===== src/rtl/control_step_sequencer.sv =====
// Control-step FSM for the 32-bit CPU: drives one-hot bus-source selects plus register, memory and ALU strobes.
// Fetch T0-T3, execute T4-T6; memory waits in T2 on mem_rdy with an optional timeout into HALT.
module control_step_sequencer #(
   parameter int MEM_WAIT_MAX = 0
) (
   input  logic        clk,
   input  logic        reset_n,
   input  logic        run,
   input  logic [31:0] ir,
   input  logic        mem_rdy,
   output logic [15:0] reg_out,
   output logic [9:0]  bus_src,
   output logic        inport_out,
   output logic [15:0] reg_in,
   output logic        pc_in,
   output logic        ir_in,
   output logic        mar_in,
   output logic        mdr_in,
   output logic        y_in,
   output logic        z_in,
   output logic        inc_pc,
   output logic        mem_read,
   output logic [4:0]  alu_op,
   output logic        halted,
   output logic        mem_err
);

   typedef enum logic [3:0] {
      S_IDLE, S_T0, S_T1, S_T2, S_T3, S_T4, S_T5, S_T6, S_HALT
   } state_t;

   localparam int          CNT_W     = 16;
   localparam logic [CNT_W-1:0] WAIT_LAST = CNT_W'(MEM_WAIT_MAX - 1);
   localparam bit          TIMEOUT_EN = (MEM_WAIT_MAX != 0);

   state_t           state, state_nxt;
   logic [CNT_W-1:0] wait_cnt, wait_cnt_nxt;
   logic             err_q, err_nxt;

   logic [4:0] op;
   logic [3:0] ra, rb, rc;
   logic       is_rtype, is_imm, is_mfhi, is_mflo, is_in, is_halt;
   logic       unused_ir_bits;

   assign op = ir[31:27];
   assign ra = ir[26:23];
   assign rb = ir[22:19];
   assign rc = ir[18:15];
   assign unused_ir_bits = ^ir[14:0];

   assign is_rtype = (op >= 5'b00011) && (op <= 5'b01011);
   assign is_imm   = (op >= 5'b01100) && (op <= 5'b01110);
   assign is_mfhi  = (op == 5'b11000);
   assign is_mflo  = (op == 5'b11001);
   assign is_in    = (op == 5'b10110);
   assign is_halt  = (op == 5'b11011);

   always_ff @(posedge clk or negedge reset_n) begin
      if (!reset_n) begin
         state    <= S_IDLE;
         wait_cnt <= '0;
         err_q    <= 1'b0;
      end else begin
         state    <= state_nxt;
         wait_cnt <= wait_cnt_nxt;
         err_q    <= err_nxt;
      end
   end

   // Instruction completion: the same edge re-enters fetch if run is still high.
   function automatic state_t done_state(input logic run_now);
      return run_now ? S_T0 : S_IDLE;
   endfunction

   always_comb begin
      state_nxt    = state;
      wait_cnt_nxt = '0;
      err_nxt      = err_q;
      reg_out      = '0;
      bus_src      = '0;
      inport_out   = 1'b0;
      reg_in       = '0;
      pc_in        = 1'b0;
      ir_in        = 1'b0;
      mar_in       = 1'b0;
      mdr_in       = 1'b0;
      y_in         = 1'b0;
      z_in         = 1'b0;
      inc_pc       = 1'b0;
      mem_read     = 1'b0;
      alu_op       = '0;
      halted       = 1'b0;

      case (state)
         S_IDLE: begin
            if (run) state_nxt = S_T0;
         end
         S_T0: begin
            bus_src[4] = 1'b1;
            mar_in     = 1'b1;
            inc_pc     = 1'b1;
            z_in       = 1'b1;
            state_nxt  = S_T1;
         end
         S_T1: begin
            bus_src[3] = 1'b1;
            pc_in      = 1'b1;
            mem_read   = 1'b1;
            state_nxt  = S_T2;
         end
         S_T2: begin
            mem_read = 1'b1;
            if (mem_rdy) begin
               mdr_in    = 1'b1;
               state_nxt = S_T3;
            end else if (TIMEOUT_EN && (wait_cnt == WAIT_LAST)) begin
               err_nxt   = 1'b1;
               state_nxt = S_HALT;
            end else begin
               wait_cnt_nxt = wait_cnt + 1'b1;
            end
         end
         S_T3: begin
            bus_src[5] = 1'b1;
            ir_in      = 1'b1;
            state_nxt  = S_T4;
         end
         S_T4: begin
            if (is_rtype || is_imm) begin
               reg_out[rb] = 1'b1;
               y_in        = 1'b1;
               state_nxt   = S_T5;
            end else if (is_mfhi) begin
               bus_src[0] = 1'b1;
               reg_in[ra] = 1'b1;
               state_nxt  = done_state(run);
            end else if (is_mflo) begin
               bus_src[1] = 1'b1;
               reg_in[ra] = 1'b1;
               state_nxt  = done_state(run);
            end else if (is_in) begin
               inport_out = 1'b1;
               reg_in[ra] = 1'b1;
               state_nxt  = done_state(run);
            end else if (is_halt) begin
               state_nxt = S_HALT;
            end else begin
               state_nxt = done_state(run);
            end
         end
         S_T5: begin
            alu_op = op;
            z_in   = 1'b1;
            if (is_rtype)    reg_out[rc] = 1'b1;
            else if (is_imm) bus_src[9]  = 1'b1;
            state_nxt = S_T6;
         end
         S_T6: begin
            bus_src[3] = 1'b1;
            reg_in[ra] = 1'b1;
            state_nxt  = done_state(run);
         end
         S_HALT: begin
            halted = 1'b1;
         end
         default: state_nxt = S_IDLE;
      endcase
   end

   assign mem_err = err_q;

endmodule


===== config.mk =====
export PLATFORM = ihp-sg13g2
export DESIGN_NAME = control_step_sequencer
export DESIGN_NICKNAME = d
export VERILOG_FILES = /design/src/rtl/control_step_sequencer.sv
export SDC_FILE = /design/constraint.sdc
export NUM_CORES = 1
export LEC_CHECK = 0
export ABC_CLOCK_PERIOD_IN_PS = 3050
export BUFFER_PORTS_ARGS = -buffer_cell sg13g2_buf_4
export CELL_PAD_IN_SITES_DETAIL_PLACEMENT = 1
export CELL_PAD_IN_SITES_GLOBAL_PLACEMENT = 1
export CORE_MARGIN = 24
export CORE_UTILIZATION = 30
export CTS_CLUSTER_DIAMETER = 200
export CTS_CLUSTER_SIZE = 6
export DETAILED_ROUTE_END_ITERATION = 10
export PLACE_DENSITY_LB_ADDON = 0.25
export SLEW_MARGIN = 20
export SYNTH_ARGS = -nofsm -noshare
export SYNTH_HDL_FRONTEND = slang
export SYNTH_SLANG_ARGS = --single-unit

===== constraint.sdc =====
create_clock -name clk -period 3.05 [get_ports clk]
set_input_delay 0.61 -clock clk [delete_from_list [all_inputs] [get_ports clk]]
set_output_delay 0.61 -clock clk [all_outputs]
set_load 0.1 [all_outputs]

* Word-level counts from Yosys, hierarchy flattened
Cells that the tools add are included.
** Operators by class
- Equal/unequal tests :: 14
- Reductions and logical operators :: 11
- Bitwise gates (word level) :: 1
- $lt $le $gt $ge :: 10
- Muxes and demuxes :: 48
** Operators with widths (number)
- $mux W16 :: 6
- $pmux W16 S2 :: 2
- $pmux W4 S9 :: 1
- $mux W4 :: 7
- $mux W1 :: 26
- $eq A5 B5 Y1 const B :: 4
- $eq A4 B3 Y1 const B :: 4
- $lt A4 B5 Y1 const B :: 3
- $demux W1 S4 :: 3
- $ge A4 B1 Y1 const B :: 3
- $le A5 B4 Y1 const B :: 2
- $eq A4 B2 Y1 const B :: 2
- $reduce_or A2 Y1 :: 3
- $ge A5 B2 Y1 const B :: 1
- $ge A5 B4 Y1 const B :: 1
- $logic_and A1 B1 Y1 :: 5
- $mux W5 :: 1
- $eq A4 B1 Y1 const B :: 1
- $eq A4 B4 Y1 const B :: 1
- $logic_not A4 Y1 :: 1
- $mux W2 :: 2
- $ne A2 B2 Y1 const B :: 2
- $reduce_and A3 Y1 :: 1
- $logic_or A1 B1 Y1 :: 1
- $not A1 Y1 :: 1
** Word-level totals
- Input bits :: 36
- Word-level logic and storage cells :: 85
- Output and inout port bits :: 58
- Register bits :: 4

* Logic depth before layout (Yosys ltp)
Gate-level depths: netlist (run 1).
- Word-level depth :: 9
- Depth in mapped cells :: 7
- Gate-level depth less buffers :: 4

* Least setup slack after synthesis (run 1)
OpenSTA, ideal clock, no wires.
- Kind :: flip-flop to output port
- From :: register state[1]
- To :: output port bus_src[3]
- Cell stages (with the launch flop) :: 6
- Path slack :: 0.098 ns
- Arrival :: 2.342 ns
- Buffers on the path :: 1
- Required time :: 2.440 ns
- Path through :: dfrbpq_1 -> buf_8 -> inv_1 -> nor3_1 -> and2_1 -> nand2b_1
** Between the ends
- Cells in the longest elaborated chain, start to end :: 3
- Elaborated cells between the ends (all ways) :: 4
- Those cells by class :: eq/ne (2); mux (1); reduce/logical (1)
** Ends and longest elaborated chain
- from (decl) :: RTL line 36 : state_t state, state_nxt;
- from (signal assigned) :: RTL line 64 : state <= state_nxt;
- $eq A4 B3 Y1 or $eq A4 B2 Y1 (tied branches) :: RTL line 94 : case (state)
- $reduce_or A2 Y1 (no source line) *
- $mux W1 * :: RTL line 94
- to (decl) :: RTL line 12 : output logic [9:0] bus_src,
Every way passes the cells marked *; elsewhere a longest branch is shown, timed or not.

* Worst setup path after layout (run 1)
- From :: input port ir[30]
- To :: output port reg_in[4]
** Between the ends
- Cells in the longest elaborated chain, start to end :: 6
- Elaborated cells between the ends (all ways) :: 15
- Those cells by class :: order compare (4); eq/ne (3); mux (5); reduce/logical (3)
** Ends and longest elaborated chain
- from (decl) :: RTL line 9 : input logic [31:0] ir,
- $eq A5 B5 Y1 :: RTL line 55 : assign is_in = (op == 5'b10110);
- $mux W16 :: RTL line 141 : end else if (is_in) begin
- $mux W16 :: RTL line 137 : end else if (is_mflo) begin
- $mux W16 :: RTL line 133 : end else if (is_mfhi) begin
- $mux W16 * :: RTL line 129 : if (is_rtype || is_imm) begin
- $pmux W16 S2 * :: RTL line 94
- to (decl) :: RTL line 14 : output logic [15:0] reg_in,
Marked as above.

==> results of run 1 <==
## cell families (layout without fill, tap and decap cells)
logic type / count (synthesis) / in the layout / synth area share, %
other: 1 / 5 / 0.406
AND/OR/NAND/NOR: 106 / 106 / 58.7
buffers and inverters: 26 / 95 / 13.3
flip-flops: 4 / 4 / 11.0
AO/OA/AOI/OAI: 31 / 31 / 16.6
## report_power, final
| group | internal (mW) | switching [mW] |
|---|---|---|
| registers | 0.0971 | 0.0217 |
| logic | 0.144 | 0.407 |
| clock network | 0.0356 | 0.0124 |
| total | 0.277 | 0.442 |
## layout make-up
cell class / count / area, um2
flip-flops and latches: 4 / 196
multi-input cells: 137 / 1350
repair buffers: 81 / 1120
inverters: 11 / 59.9
tie cells: 5 / 36.3
fillers: 432 / 2720
clock buffers: 3 / 43.5
## synth_stat cells, types with 2 or more instances
cell type / number
a21oi_1: 4
buf_8: 4
nor2b_1: 14
and3_1: 9
nand4_1: 10
nor3_1: 8
and4_1: 8
buf_1: 9
o21ai_1: 23
dfrbpq_1: 4
nor2_1: 12
or2_1: 4
nor4_1: 5
inv_1: 11
nand3_1: 16
nand2_1: 5
nand2b_1: 5
and2_1: 6
buf_2: 2
## per-stage QoR
| stage | worst slack [ns] | total power, mW | cells |
|---|---|---|---|
| 2_1_floorplan | 0.0975 | 0.557 | 172 |
| 3_3_place_gp | 0.744 | 0.661 | 238 |
| 3_5_place_dp | 0.668 | 0.670 | 238 |
| 4_1_cts | 0.662 | 0.722 | 241 |
| 5_1_grt | 0.515 | 0.754 | 241 |
| 6_report | 0.641 | 0.719 | 241 |
## path summary, 6_finish.rpt
| kind | startpoint | to | slack [ns] | cells after the start |
|---|---|---|---|---|
| hold reg to reg | state[3] | state[3] | 0.40 | 2 |
| hold / removal | state[3] | state[3] | 0.40 | 2 |
| max in group asynchronous | reset_n | state[2] | 2.39 | 1 |
| setup / recovery | ir[30] | reg_in[4] | 0.64 | 8 |
| setup reg to reg | state[1] | state[2] | 2.01 | 4 |
| min in group asynchronous | reset_n | state[3] | 0.64 | 1 |
## layer usage
layer	part of all wire, %	GRT usage (%)	routed length, um
Metal2	56	16.0	3990
Metal3	42	8.81	2990
Metal4	1.6	0	110
Metal5	0	0	0
## worst max-delay path, cell delays in order
cell	delay [ns]
buf_4	0.09
nor2b_1	0.14
a22oi_1	0.10
o21ai_1	0.19
buf_1	0.19
buf_1	0.16
and3_1	0.14
buf_4	0.17
==> results.txt, run 1 <==
The core area is 5520 um2, and the number of detailed-routing iterations run before antenna repair is 4. The achievable frequency was 415 MHz; the worst hold margin was 0.400 ns. The cell sitting at the root of the clock tree is a buf_4. Kind of launch point of the worst setup path: a primary input. The logs give 3070 uV for the worst IR drop on VDD and 9 for the maximum number of pins on one net before global-route repair. For this configuration, the core starts out at a cell density of 32.4%. o21ai_1 takes more of the synthesized area than any other cell. The die is 125 um wide. For this block, the via count after detailed routing is 1452. The max-slew headroom at the worst pin was 83.7%.

Across the run, the number of max-cap violations was 0. More flip-flops sit in one register than any other, and that register is state. The max-fanout violation count is 0, and the die area is 15700 um2. Global routing finished with a remaining overflow of 0. The I/O pin count was 94. After detailed routing, the average wire length per cell comes to 29.4 um. In the final layout, the registers with the most flip-flops are state: 4 flops.

The synthesized netlist occupies a cell area of 1790 um2. The top cell types in the final layout, fill and taps aside, are buf_4 (76), o21ai_1 (23), nand3_1 (16), nor2b_1 (14), nor2_1 (12). After layout, the minimum clock period comes to 2.41 ns. By area the synthesized netlist is led by o21ai_1 (12%), dfrbpq_1 (11%), nand3_1 (8.1%). The area added between synthesis and finish works out to 56.6%. The final routed wirelength across all metal layers is 7.09 mm, and the number of port buffers is 73.

Among all flip-flop cells after synthesis, the most frequent one is dfrbpq_1. The number of register bits inferred by synthesis is 4, and the post-route cell area is 2800 um2. For the post-DP HPWL, the log shows 6.36 mm. For the number of endpoints with negative hold slack in the final report, the log shows 0.

Measured on the finished design, the core utilization comes to 50.8%. The logs give 11.0% for the sequential area share after synthesis and 0 for the number of nets still failing antenna checks after routing. The total number of yosys warnings was 1. The top fanout value on the critical path was 7; the total CTS buffers was 3. The logs give 0 for the final number of setup-violating endpoints and 0 for the count of pins over their slew limit. The tools report the routability congestion estimate from global placement as 0.551. The worst setup path is of the in -> out kind.

For the number of H-tree levels, the log shows 1. Of the cells placed in the final design, the portion with a size suffix greater than 1 is 33.2%. Setup repair after global routing left no endpoint under its margin. The critical path required time was 2.44 ns. The post-synthesis average cell area was 10.6 um2.

STA classifies the critical path endpoint as an output pin. The register with the most flip-flops in the layout has 4 of them. In the final timing run, aggregate negative setup slack is 0 ns. In this run, the number of DRC markers left after iteration 0 of detailed routing was 120. Leaving out fill and tap cells, the most frequent cell in the layout is buf_4. The first global-routing pass estimated 10.6 mm of wire. The number of setup buffers added after CTS is 0.

Power spread over the standard cell area amounts to 257 nW/um2. The number of tap instances is 0, and the post-detailed-route via-to-cell ratio is 6.02. The tools report the number of antenna cells inserted as 0. Clock-pin slew was measured on the worst setup and hold paths at 0.03 ns. For the worst-skew pair, the clock arrives at the later sink with an insertion delay of 0.15 ns.

The clock passes through at most 2 buffers. Post-CTS repair changed the size of 0 cells. Initial antenna violation count: 0. For the clock sink total, the log shows 4. The actual slew at the worst max-slew pin works out to 0.409 ns. Worst min-delay path category: reg -> reg. Global routing used 6.00% of the available tracks. Counting distinct cell types in the post-synthesis netlist gives 28.

Once placement finished, the instance area stood at 2760 um2. TritonCTS built the clock tree. The die extent in y is 125 um, and the count of hold buffers inserted by post-cts repair is 0.

After detailed routing, the number of remaining DRC violations is 0. Synthesis produced a netlist whose cell count is 168. The final layout contains 279 nets. The worst clock skew on the final layout came out at 0.0000821 ns.

The analysis attributes to cell leakage a power of 166 nW. The tools report the number of global-route vias before repair as 1467. The run finished with clean final reports. The area share of the leading cell type in the synthesized netlist works out to 11.7%.

At the worst endpoint, the arrival time is 1.80 ns. Of the available clock period, the critical path in the final layout requires 79.0%. In this run the core area contains 19 standard-cell rows.
Power figures use the tool's default switching activity.
==> run 2, diff against run 1 <==
--- a/config.mk
+++ b/config.mk
@@ -5,12 +5,13 @@
 export SDC_FILE = /design/constraint.sdc
 export NUM_CORES = 1
 export LEC_CHECK = 0
-export ABC_CLOCK_PERIOD_IN_PS = 3050
+export ABC_AREA = 1
+export ABC_CLOCK_PERIOD_IN_PS = 2450
 export BUFFER_PORTS_ARGS = -buffer_cell sg13g2_buf_4
 export CELL_PAD_IN_SITES_DETAIL_PLACEMENT = 1
 export CELL_PAD_IN_SITES_GLOBAL_PLACEMENT = 1
 export CORE_MARGIN = 24
-export CORE_UTILIZATION = 30
+export CORE_UTILIZATION = 26
 export CTS_CLUSTER_DIAMETER = 200
 export CTS_CLUSTER_SIZE = 6
 export DETAILED_ROUTE_END_ITERATION = 10
==> constraint.sdc (replaced) <==
create_clock -name clk -period 2.45 [get_ports clk]
set_input_delay 0.49 -clock clk [delete_from_list [all_inputs] [get_ports clk]]
set_output_delay 0.49 -clock clk [all_outputs]
set_load 0.1 [all_outputs]
==> run 2 against run 1 <==
Against the previous run:
- global-route usage fell by 0.57 points
- critical path depth decreased by 1
- flip-flop and latch count unchanged
- clock-buffer cell count stayed put
- worst hold slack improved by 0.0022 ns
- synthesized cell count rose by 14%
- sequential share of layout area is essentially flat
==> results.txt, run 2 <==
The flow ran to the end, and the final reports show no timing, DRC or antenna violations. Summing all flip-flop and latch instances after layout gives 196 um2. At the end of the flow, the number of nets in the layout was 303. The clock edge transition at the registers on the reported setup and hold paths works out to 0.03 ns. The library cell used most frequently in the layout, excluding fill and tap cells, is buf_4. Of all cell types, the one taking the most synthesized area is nand2_1. Summing all placed instances gives a cell area of 2750 um2. The achievable frequency was 506 MHz; the count of hold buffers inserted by post-cts repair was 0. For the worst clock skew on the final layout, the log shows 0.00179 ns. The tools report the start point of the critical path as state[0].

Of the total synthesized cell area, the portion taken by XOR and XNOR cells is 0%. The area added between synthesis and finish works out to 63.1%. The die is 129 um wide. The post-synthesis average cell area was 8.97 um2. For the leakage power total, the log shows 202 nW. Worst IR drop on VDD: 2730 uV. The post-detailed-route via-to-cell ratio came out at 4.98. Measured along the y axis, the die boundary spans 129 um.

The tool flagged a number of max-cap violations equal to 0. Number of detailed-routing iterations run before antenna repair: 4. In the layout the commonest cells are buf_4 (76), nand2_1 (53), nor2_1 (34), inv_1 (28), nand4_1 (11).

The logs give 1 for the number of H-tree levels and 2.61 mm for the detailed-routed wire length on Metal3. In this run the critical register-to-register path is captured at state[0]. In the synthesized netlist the dominant register cell turns out to be dfrbpq_1. The count of pins over their slew limit was 0; the number of tap instances was 0. Synthesis instantiated 20 different standard cells from the library. Summing the areas of all compound-gate instances in the mapped netlist gives 3.71% of the synthesized area. Iteration-0 DRC count of the detailed router: 70. The highest layer touched by signal routing is Metal4. The number of nets still failing antenna checks after routing was 0; the arrival time reported for the critical path endpoint was 1.49 ns. The worst hold path belongs to the class reg -> reg. For the via total after detailed routing, the log shows 1321. The cell count after synthesis came out at 191.

For the number of gates resized after CTS, the log shows 0. The synthesized netlist devotes 70.0% of its cell area to simple gates. The logs give 1.50 ns for the minimum setup slack among reg-to-reg paths and 1260 um2 for the footprint of the multi-input gates. The die covers 16700 um2. The endpoint of the worst hold path was state[3]. The first global-routing pass estimated 10.0 mm of wire. For the core area, the log shows 6130 um2.

The logs give 6.11 mm for the post-DP HPWL and 2 for the number of buffers on the longest clock path. The worst hold path stage count is 2. The initial utilization of the core area, before any placement, comes to 27.9%.

The largest registers in the layout are state: 4 flops. Sequential elements use 11.4% of the synthesized area. Dividing the final minimum period by the clock period gives 80.6%. The summed instance area of the synthesized netlist was 1710 um2; the number of register bits inferred by synthesis was 4. The post-layout minimum cycle time was 1.98 ns. In this run the power density over the cells is 301 nW/um2.

The worst setup path is captured at an output pin. The kind of launch point of the worst setup path was a flop. Summed over its instances, the top area cell type makes up 22.5% of the synthesized netlist area. The worst setup path is of the reg -> out kind. Counting every sink on the clock net gives 4.

Buffers added to address setup during post-CTS repair amount to 0. In the routed design, unresolved DRC markers number 0. The main combinational cell family by area after synthesis was simple AND/OR/NAND/NOR gates.

In this run the clock root is driven by a buf_4. The post-route cell area was 2790 um2; the share of layout cells above drive strength 1 was 35.8%. The overall global routing resource usage is 5.43%, and the top fanout value on the critical path is 7. The total number of yosys warnings was 1. The logs give 0 for the number of endpoints with negative hold slack in the final report and 4.00 mm for the detailed-routing wirelength on Metal2. Entering global routing, the biggest net connects 8 pins. Multiplexer cells account for 0% of the synthesized area. By area the synthesized netlist is led by nand2_1 (22%), nor2_1 (14%), dfrbpq_1 (11%).

TritonCTS built the clock tree. The origin of the worst min-delay path is state[3]. The commonest cells after synthesis are nand2_1 (53), nor2_1 (34), inv_1 (28). The number of global-route vias before repair is 1426.

Setup repair after global routing left no endpoint under its margin. STA puts the critical path data required time at 1.96 ns. The detailed-route wire length per cell was 25.1 um; the max-fanout violation count was 0.

For the pin with the worst max-slew slack, the measured transition is 0.318 ns. The insertion delay to the later sink of the worst-skew pair is 0.15 ns. state holds more flip-flops than any other register.

The number of clock buffers added by TritonCTS is 3. The number of antenna diodes in the final layout is 0. The layout has 508 filler cells.

After routing, the total negative slack on setup checks comes to 0 ns. For the Metal4 routed wirelength, the log shows 47 um. The routability congestion estimate from global placement is 0.521, and the I/O pin count is 94. The logs give 0 for the total grt overflow and 0 for the initial antenna violation count. The final number of setup-violating endpoints is 0. The number of port buffers is 73, and the final routed wirelength across all metal layers is 6.65 mm. By instance count, the leading cell after synthesis is nand2_1.

In this run the tightest slew margin relative to its limit is 87.3%. The flip-flop count of the largest register, all copies and words added works out to 4. Source of the worst register-to-register timing path: state[0]. Counting cells, the worst reg-to-reg path comes to 8. The run gives 20 as the number of rows in the core area.
[run 2: cell types whose count changed in the layout (fill, tap and decap cells not counted), sizes merged, moves of 4 or more]
cell	delta
nor2b	-6
o21ai	-21
and4	-8
buf	-5
inv	+19
nor2	+24
and2	-6
and3	-9
or2	-5
nor4	-4
nand3	-8
nand2	+56
[run 2: per-stage QoR]
step | utilization [%] | setup WS (ns) | hold WS (ns) | std cells | power [mW]
3_3_place_gp | 44.9 | 0.504 | 0.398 | 262 | 0.779
6_report | 45.6 | 0.474 | 0.403 | 265 | 0.840
2_1_floorplan | - | 0.118 | 0.351 | 195 | 0.613
3_5_place_dp | 44.9 | 0.472 | 0.402 | 262 | 0.784
5_1_grt | 45.6 | 0.318 | 0.433 | 265 | 0.891
4_1_cts | 45.6 | 0.437 | 0.410 | 265 | 0.849
[run 2: worst max-delay path by stage]
stage	to	slack [ns]	cells past startpoint
2_1_floorplan	mdr_in	0.12	5
3_3_place_gp	reg_out[2]	0.50	9
3_5_place_dp	reg_out[9]	0.47	8
4_1_cts	reg_out[6]	0.44	7
5_1_grt	reg_out[11]	0.32	7
6_report	reg_out[3]	0.47	7
[run 2: layout make-up]
class / count / share of cell area [%]
inverters: 30 / 6.23
flip-flops and latches: 4 / 7.01
multi-input cells: 147 / 45.2
tie cells: 5 / 1.30
repair buffers: 76 / 38.7
clock buffers: 3 / 1.56
[run 2: logic make-up (layout without fill, tap and decap cells)]
| kind of cell | after synthesis | after routing |
|---|---|---|
| simple gates | 140 | 140 |
| compound gates | 7 | 7 |
| buf+inv | 39 | 109 |
| flops | 4 | 4 |
| other cells | 1 | 5 |
[run 2: metal layers]
layer	track usage, %	vias to the layer above
Metal4	0	0
Metal2	14.5	570
Metal1	-	738
Metal5	0	-
Metal3	7.96	13
[run 2: report_power, final]
group	switching, mW	internal [mW]
clock network	0.0180	0.0444
logic	0.473	0.158
registers	0.0238	0.123
total	0.515	0.325
[run 2: critical path, stage by stage, from the launching register on]
cell and delay (ns):
dfrbpq_1 0.23, inv_1 0.10, nand3_1 0.25, buf_1 0.19
nor3_1 0.22, nand2_1 0.11, nand2_1 0.06, buf_4 0.17
==> run 3, diff against run 2 <==
--- a/config.mk
+++ b/config.mk
@@ -5,13 +5,13 @@
 export SDC_FILE = /design/constraint.sdc
 export NUM_CORES = 1
 export LEC_CHECK = 0
-export ABC_AREA = 1
-export ABC_CLOCK_PERIOD_IN_PS = 2450
+export ABC_AREA = 0
+export ABC_CLOCK_PERIOD_IN_PS = 1800
 export BUFFER_PORTS_ARGS = -buffer_cell sg13g2_buf_4
 export CELL_PAD_IN_SITES_DETAIL_PLACEMENT = 1
 export CELL_PAD_IN_SITES_GLOBAL_PLACEMENT = 1
 export CORE_MARGIN = 24
-export CORE_UTILIZATION = 26
+export CORE_UTILIZATION = 25
 export CTS_CLUSTER_DIAMETER = 200
 export CTS_CLUSTER_SIZE = 6
 export DETAILED_ROUTE_END_ITERATION = 10
==> constraint.sdc (replaced) <==
create_clock -name clk -period 1.8 [get_ports clk]
set_input_delay 0.36 -clock clk [delete_from_list [all_inputs] [get_ports clk]]
set_output_delay 0.36 -clock clk [all_outputs]
set_load 0.1 [all_outputs]
==> run 3 against run 2 <==
Against the previous run:
- worst hold slack worse by 0.026 ns
- via count increased by 11%
- global-route usage about the same
- clock skew barely moved
- clock-buffer cell count is the same
- setup slack got worse by 0.40 ns
- critical path depth down 1
==> results.txt, run 3 (synthesized netlist as in run 1, its figures left out) <==
The flow ran to the end, and the final reports show no timing, DRC or antenna violations. The routability congestion estimate from global placement is 0.546. The logs give 52 for the iteration-0 DRC count of the detailed router and 1.44 ns for the critical path required time. The worst setup path is launched from a flop.

The worst setup path is of the reg -> out kind. For this run, the top clock speed supported by timing is 581 MHz. The start point of the critical path was state[3]. The first global-routing pass estimated 10.8 mm of wire.

The wire-length estimate of the detail-placed layout is 6.37 mm. The tools report the number of rows in the core area as 21. The core region is 6710 um2. For the number of buffers on the longest clock path, the log shows 2. The commonest non-fill, non-tap cell in the layout is buf_4. In the final design database the tool counted 292 nets. The logs give 503 for the total of fill cells in the finished design and 0.500 mW for the total internal power.

In the routed layout, each cell is associated on average with a via count of 5.76. The number of port buffers is 73, and the insertion delay to the later sink of the worst-skew pair is 0.15 ns. The worst path uses 95.7% of the clock period. Of the total power, the clock network draws 6.7%. Counting every sink on the clock net gives 4.

Measured along the x axis, the die boundary spans 133 um. The register with the most flip-flops in the final layout is state. Share of layout cells above drive strength 1: 37.4%. The maximum number of pins on one net before global-route repair was 9. For the finished layout, the period the worst path requires is 1.72 ns. Combinational cells account for 78.4% of the total power.

The initial antenna violation count is 0. The logs give 26.7% for the initial core utilization and 4 for the number of detailed-routing iterations run before antenna repair. For the count of pins over their slew limit, the log shows 0.

In this run switching power makes up 60.3% of total power. At the end of the flow the core is filled with cells to 46.6%. The count of nets left with antenna violations once routing finished came out at 0. For the max-fanout violation count, the log shows 0. Headroom to the max-slew limit came out at 91.2%. The portion of total power attributed to sequential cells was 14.9%; the count of hold buffers inserted by post-cts repair was 0. The top fanout value on the critical path is 7, and the area added between synthesis and finish is 75.0%. Across the run, the number of max-cap violations was 0. Across the routed clock network, the largest skew measured is 0.00167 ns. The worst setup path is captured at an output pin. The final number of setup-violating endpoints was 0; the actual slew at the worst max-slew pin was 0.221 ns. The startpoint identified for the worst hold timing path is state[3]. The number of global-route vias before repair is 1599, and the flip-flop count of the largest register, all copies and words added is 4. The sum of internal, switching and leakage power was 1.26 mW; the I/O pin count was 94.

0 antenna diodes ended up in the layout. Clock tree synthesis inserted a total of 3 buffers. For the total grt overflow, the log shows 0. TritonCTS built the clock tree.

Across the VDD grid, the largest voltage drop is 4470 uV. The power density normalized to cell area came out at 402 nW/um2. In the layout the commonest cells are buf_4 (58), o21ai_1 (23), buf_8 (18), nand3_1 (16), buf_1 (15). For this design the static power due to leakage is 230 nW.

The number of H-tree levels was 1. The die area was 17600 um2; the die extent in y was 133 um. The flow inserted 0 tap cells. Dividing the detail-routed wire length by the instance count gives 29.5 um.

At the worst endpoint, the arrival time is 1.36 ns. The worst register-to-register path begins at state[0]. In this run the power spent charging and discharging nets is 0.759 mW. The via total after detailed routing is 1463, and the post-detailed-route DRC marker count is 0.

The largest registers in the layout are state: 4 flops. After clock tree synthesis, the clock-pin slew on the worst setup and hold paths is 0.03 ns. The number of endpoints with negative hold slack in the final report came out at 0.

Wires add up to 7.50 mm. Global routing used 5.46% of the available tracks. The worst min-delay path category is reg -> reg. CTS placed an instance of buf_4 at the clock tree root.
==> run 3: per-stage QoR <==
stage | area [um2] | TNS (ns) | std cells | hold slack [ns] | worst slack, ns
2_1_floorplan | 1860 | -2.42 | 172 | 0.343 | -0.372
3_3_place_gp | 2880 | 0 | 248 | 0.408 | 0.0728
3_5_place_dp | 2880 | 0 | 248 | 0.420 | 0.0744
4_1_cts | 2930 | 0 | 252 | 0.391 | 0.00746
5_1_grt | 3130 | -0.166 | 254 | 0.393 | -0.0346
6_report | 3130 | 0 | 254 | 0.377 | 0.0777
==> run 3: power by group through the flow <==
stage,Clock (mW),Sequential (mW),Combinational (mW)
2_1_floorplan,0,0.182,0.774
3_3_place_gp,0,0.189,0.970
3_5_place_dp,0,0.189,0.975
4_1_cts,0.0852,0.188,0.979
5_1_grt,0.0886,0.192,1.05
6_report,0.0839,0.188,0.987
==> run 3: metal layers <==
metal | wire, um | GRT usage (%)
Metal2 | 3790 | 12.4
Metal3 | 3680 | 9.69
Metal4 | 31 | 0
Metal5 | 0 | 0
==> run 3: critical path: stages (launching register included) <==
cell and delay, ns:
dfrbpq_2 0.21, nand3b_1 0.20, nor3_2 0.19, nand4_1 0.12, buf_1 0.13, o21ai_1 0.14, buf_4 0.21
==> run 3: path summary, 6_finish.rpt <==
path | to | slack (ns) | cells after the start
worst min register to register | state[1] | 0.38 | 3
worst max register to register | state[2] | 0.83 | 6
min in group asynchronous | state[3] | 0.39 | 1
max in group asynchronous | state[1] | 1.39 | 1
worst max-delay path | reg_out[11] | 0.08 | 6
worst min-delay path | state[1] | 0.38 | 3
==> run 3: area by class of cell <==
cell class	count	area, um2	area share (%)
Sequential cell	4	198	6.32
Clock buffer	3	43.5	1.39
Inverter	11	59.9	1.91
Multi-Input combinational cell	137	1400	44.9
Tie cell	5	36.3	1.16
Timing Repair Buffer	94	1390	44.3
==> run 3: what timing repair did <==
action,in CTS,in global routing
setup buffers,1,2
pin swaps,1,11
gates cloned,0,0
endpoints found under the setup margin,4,31
resized for setup,0,25
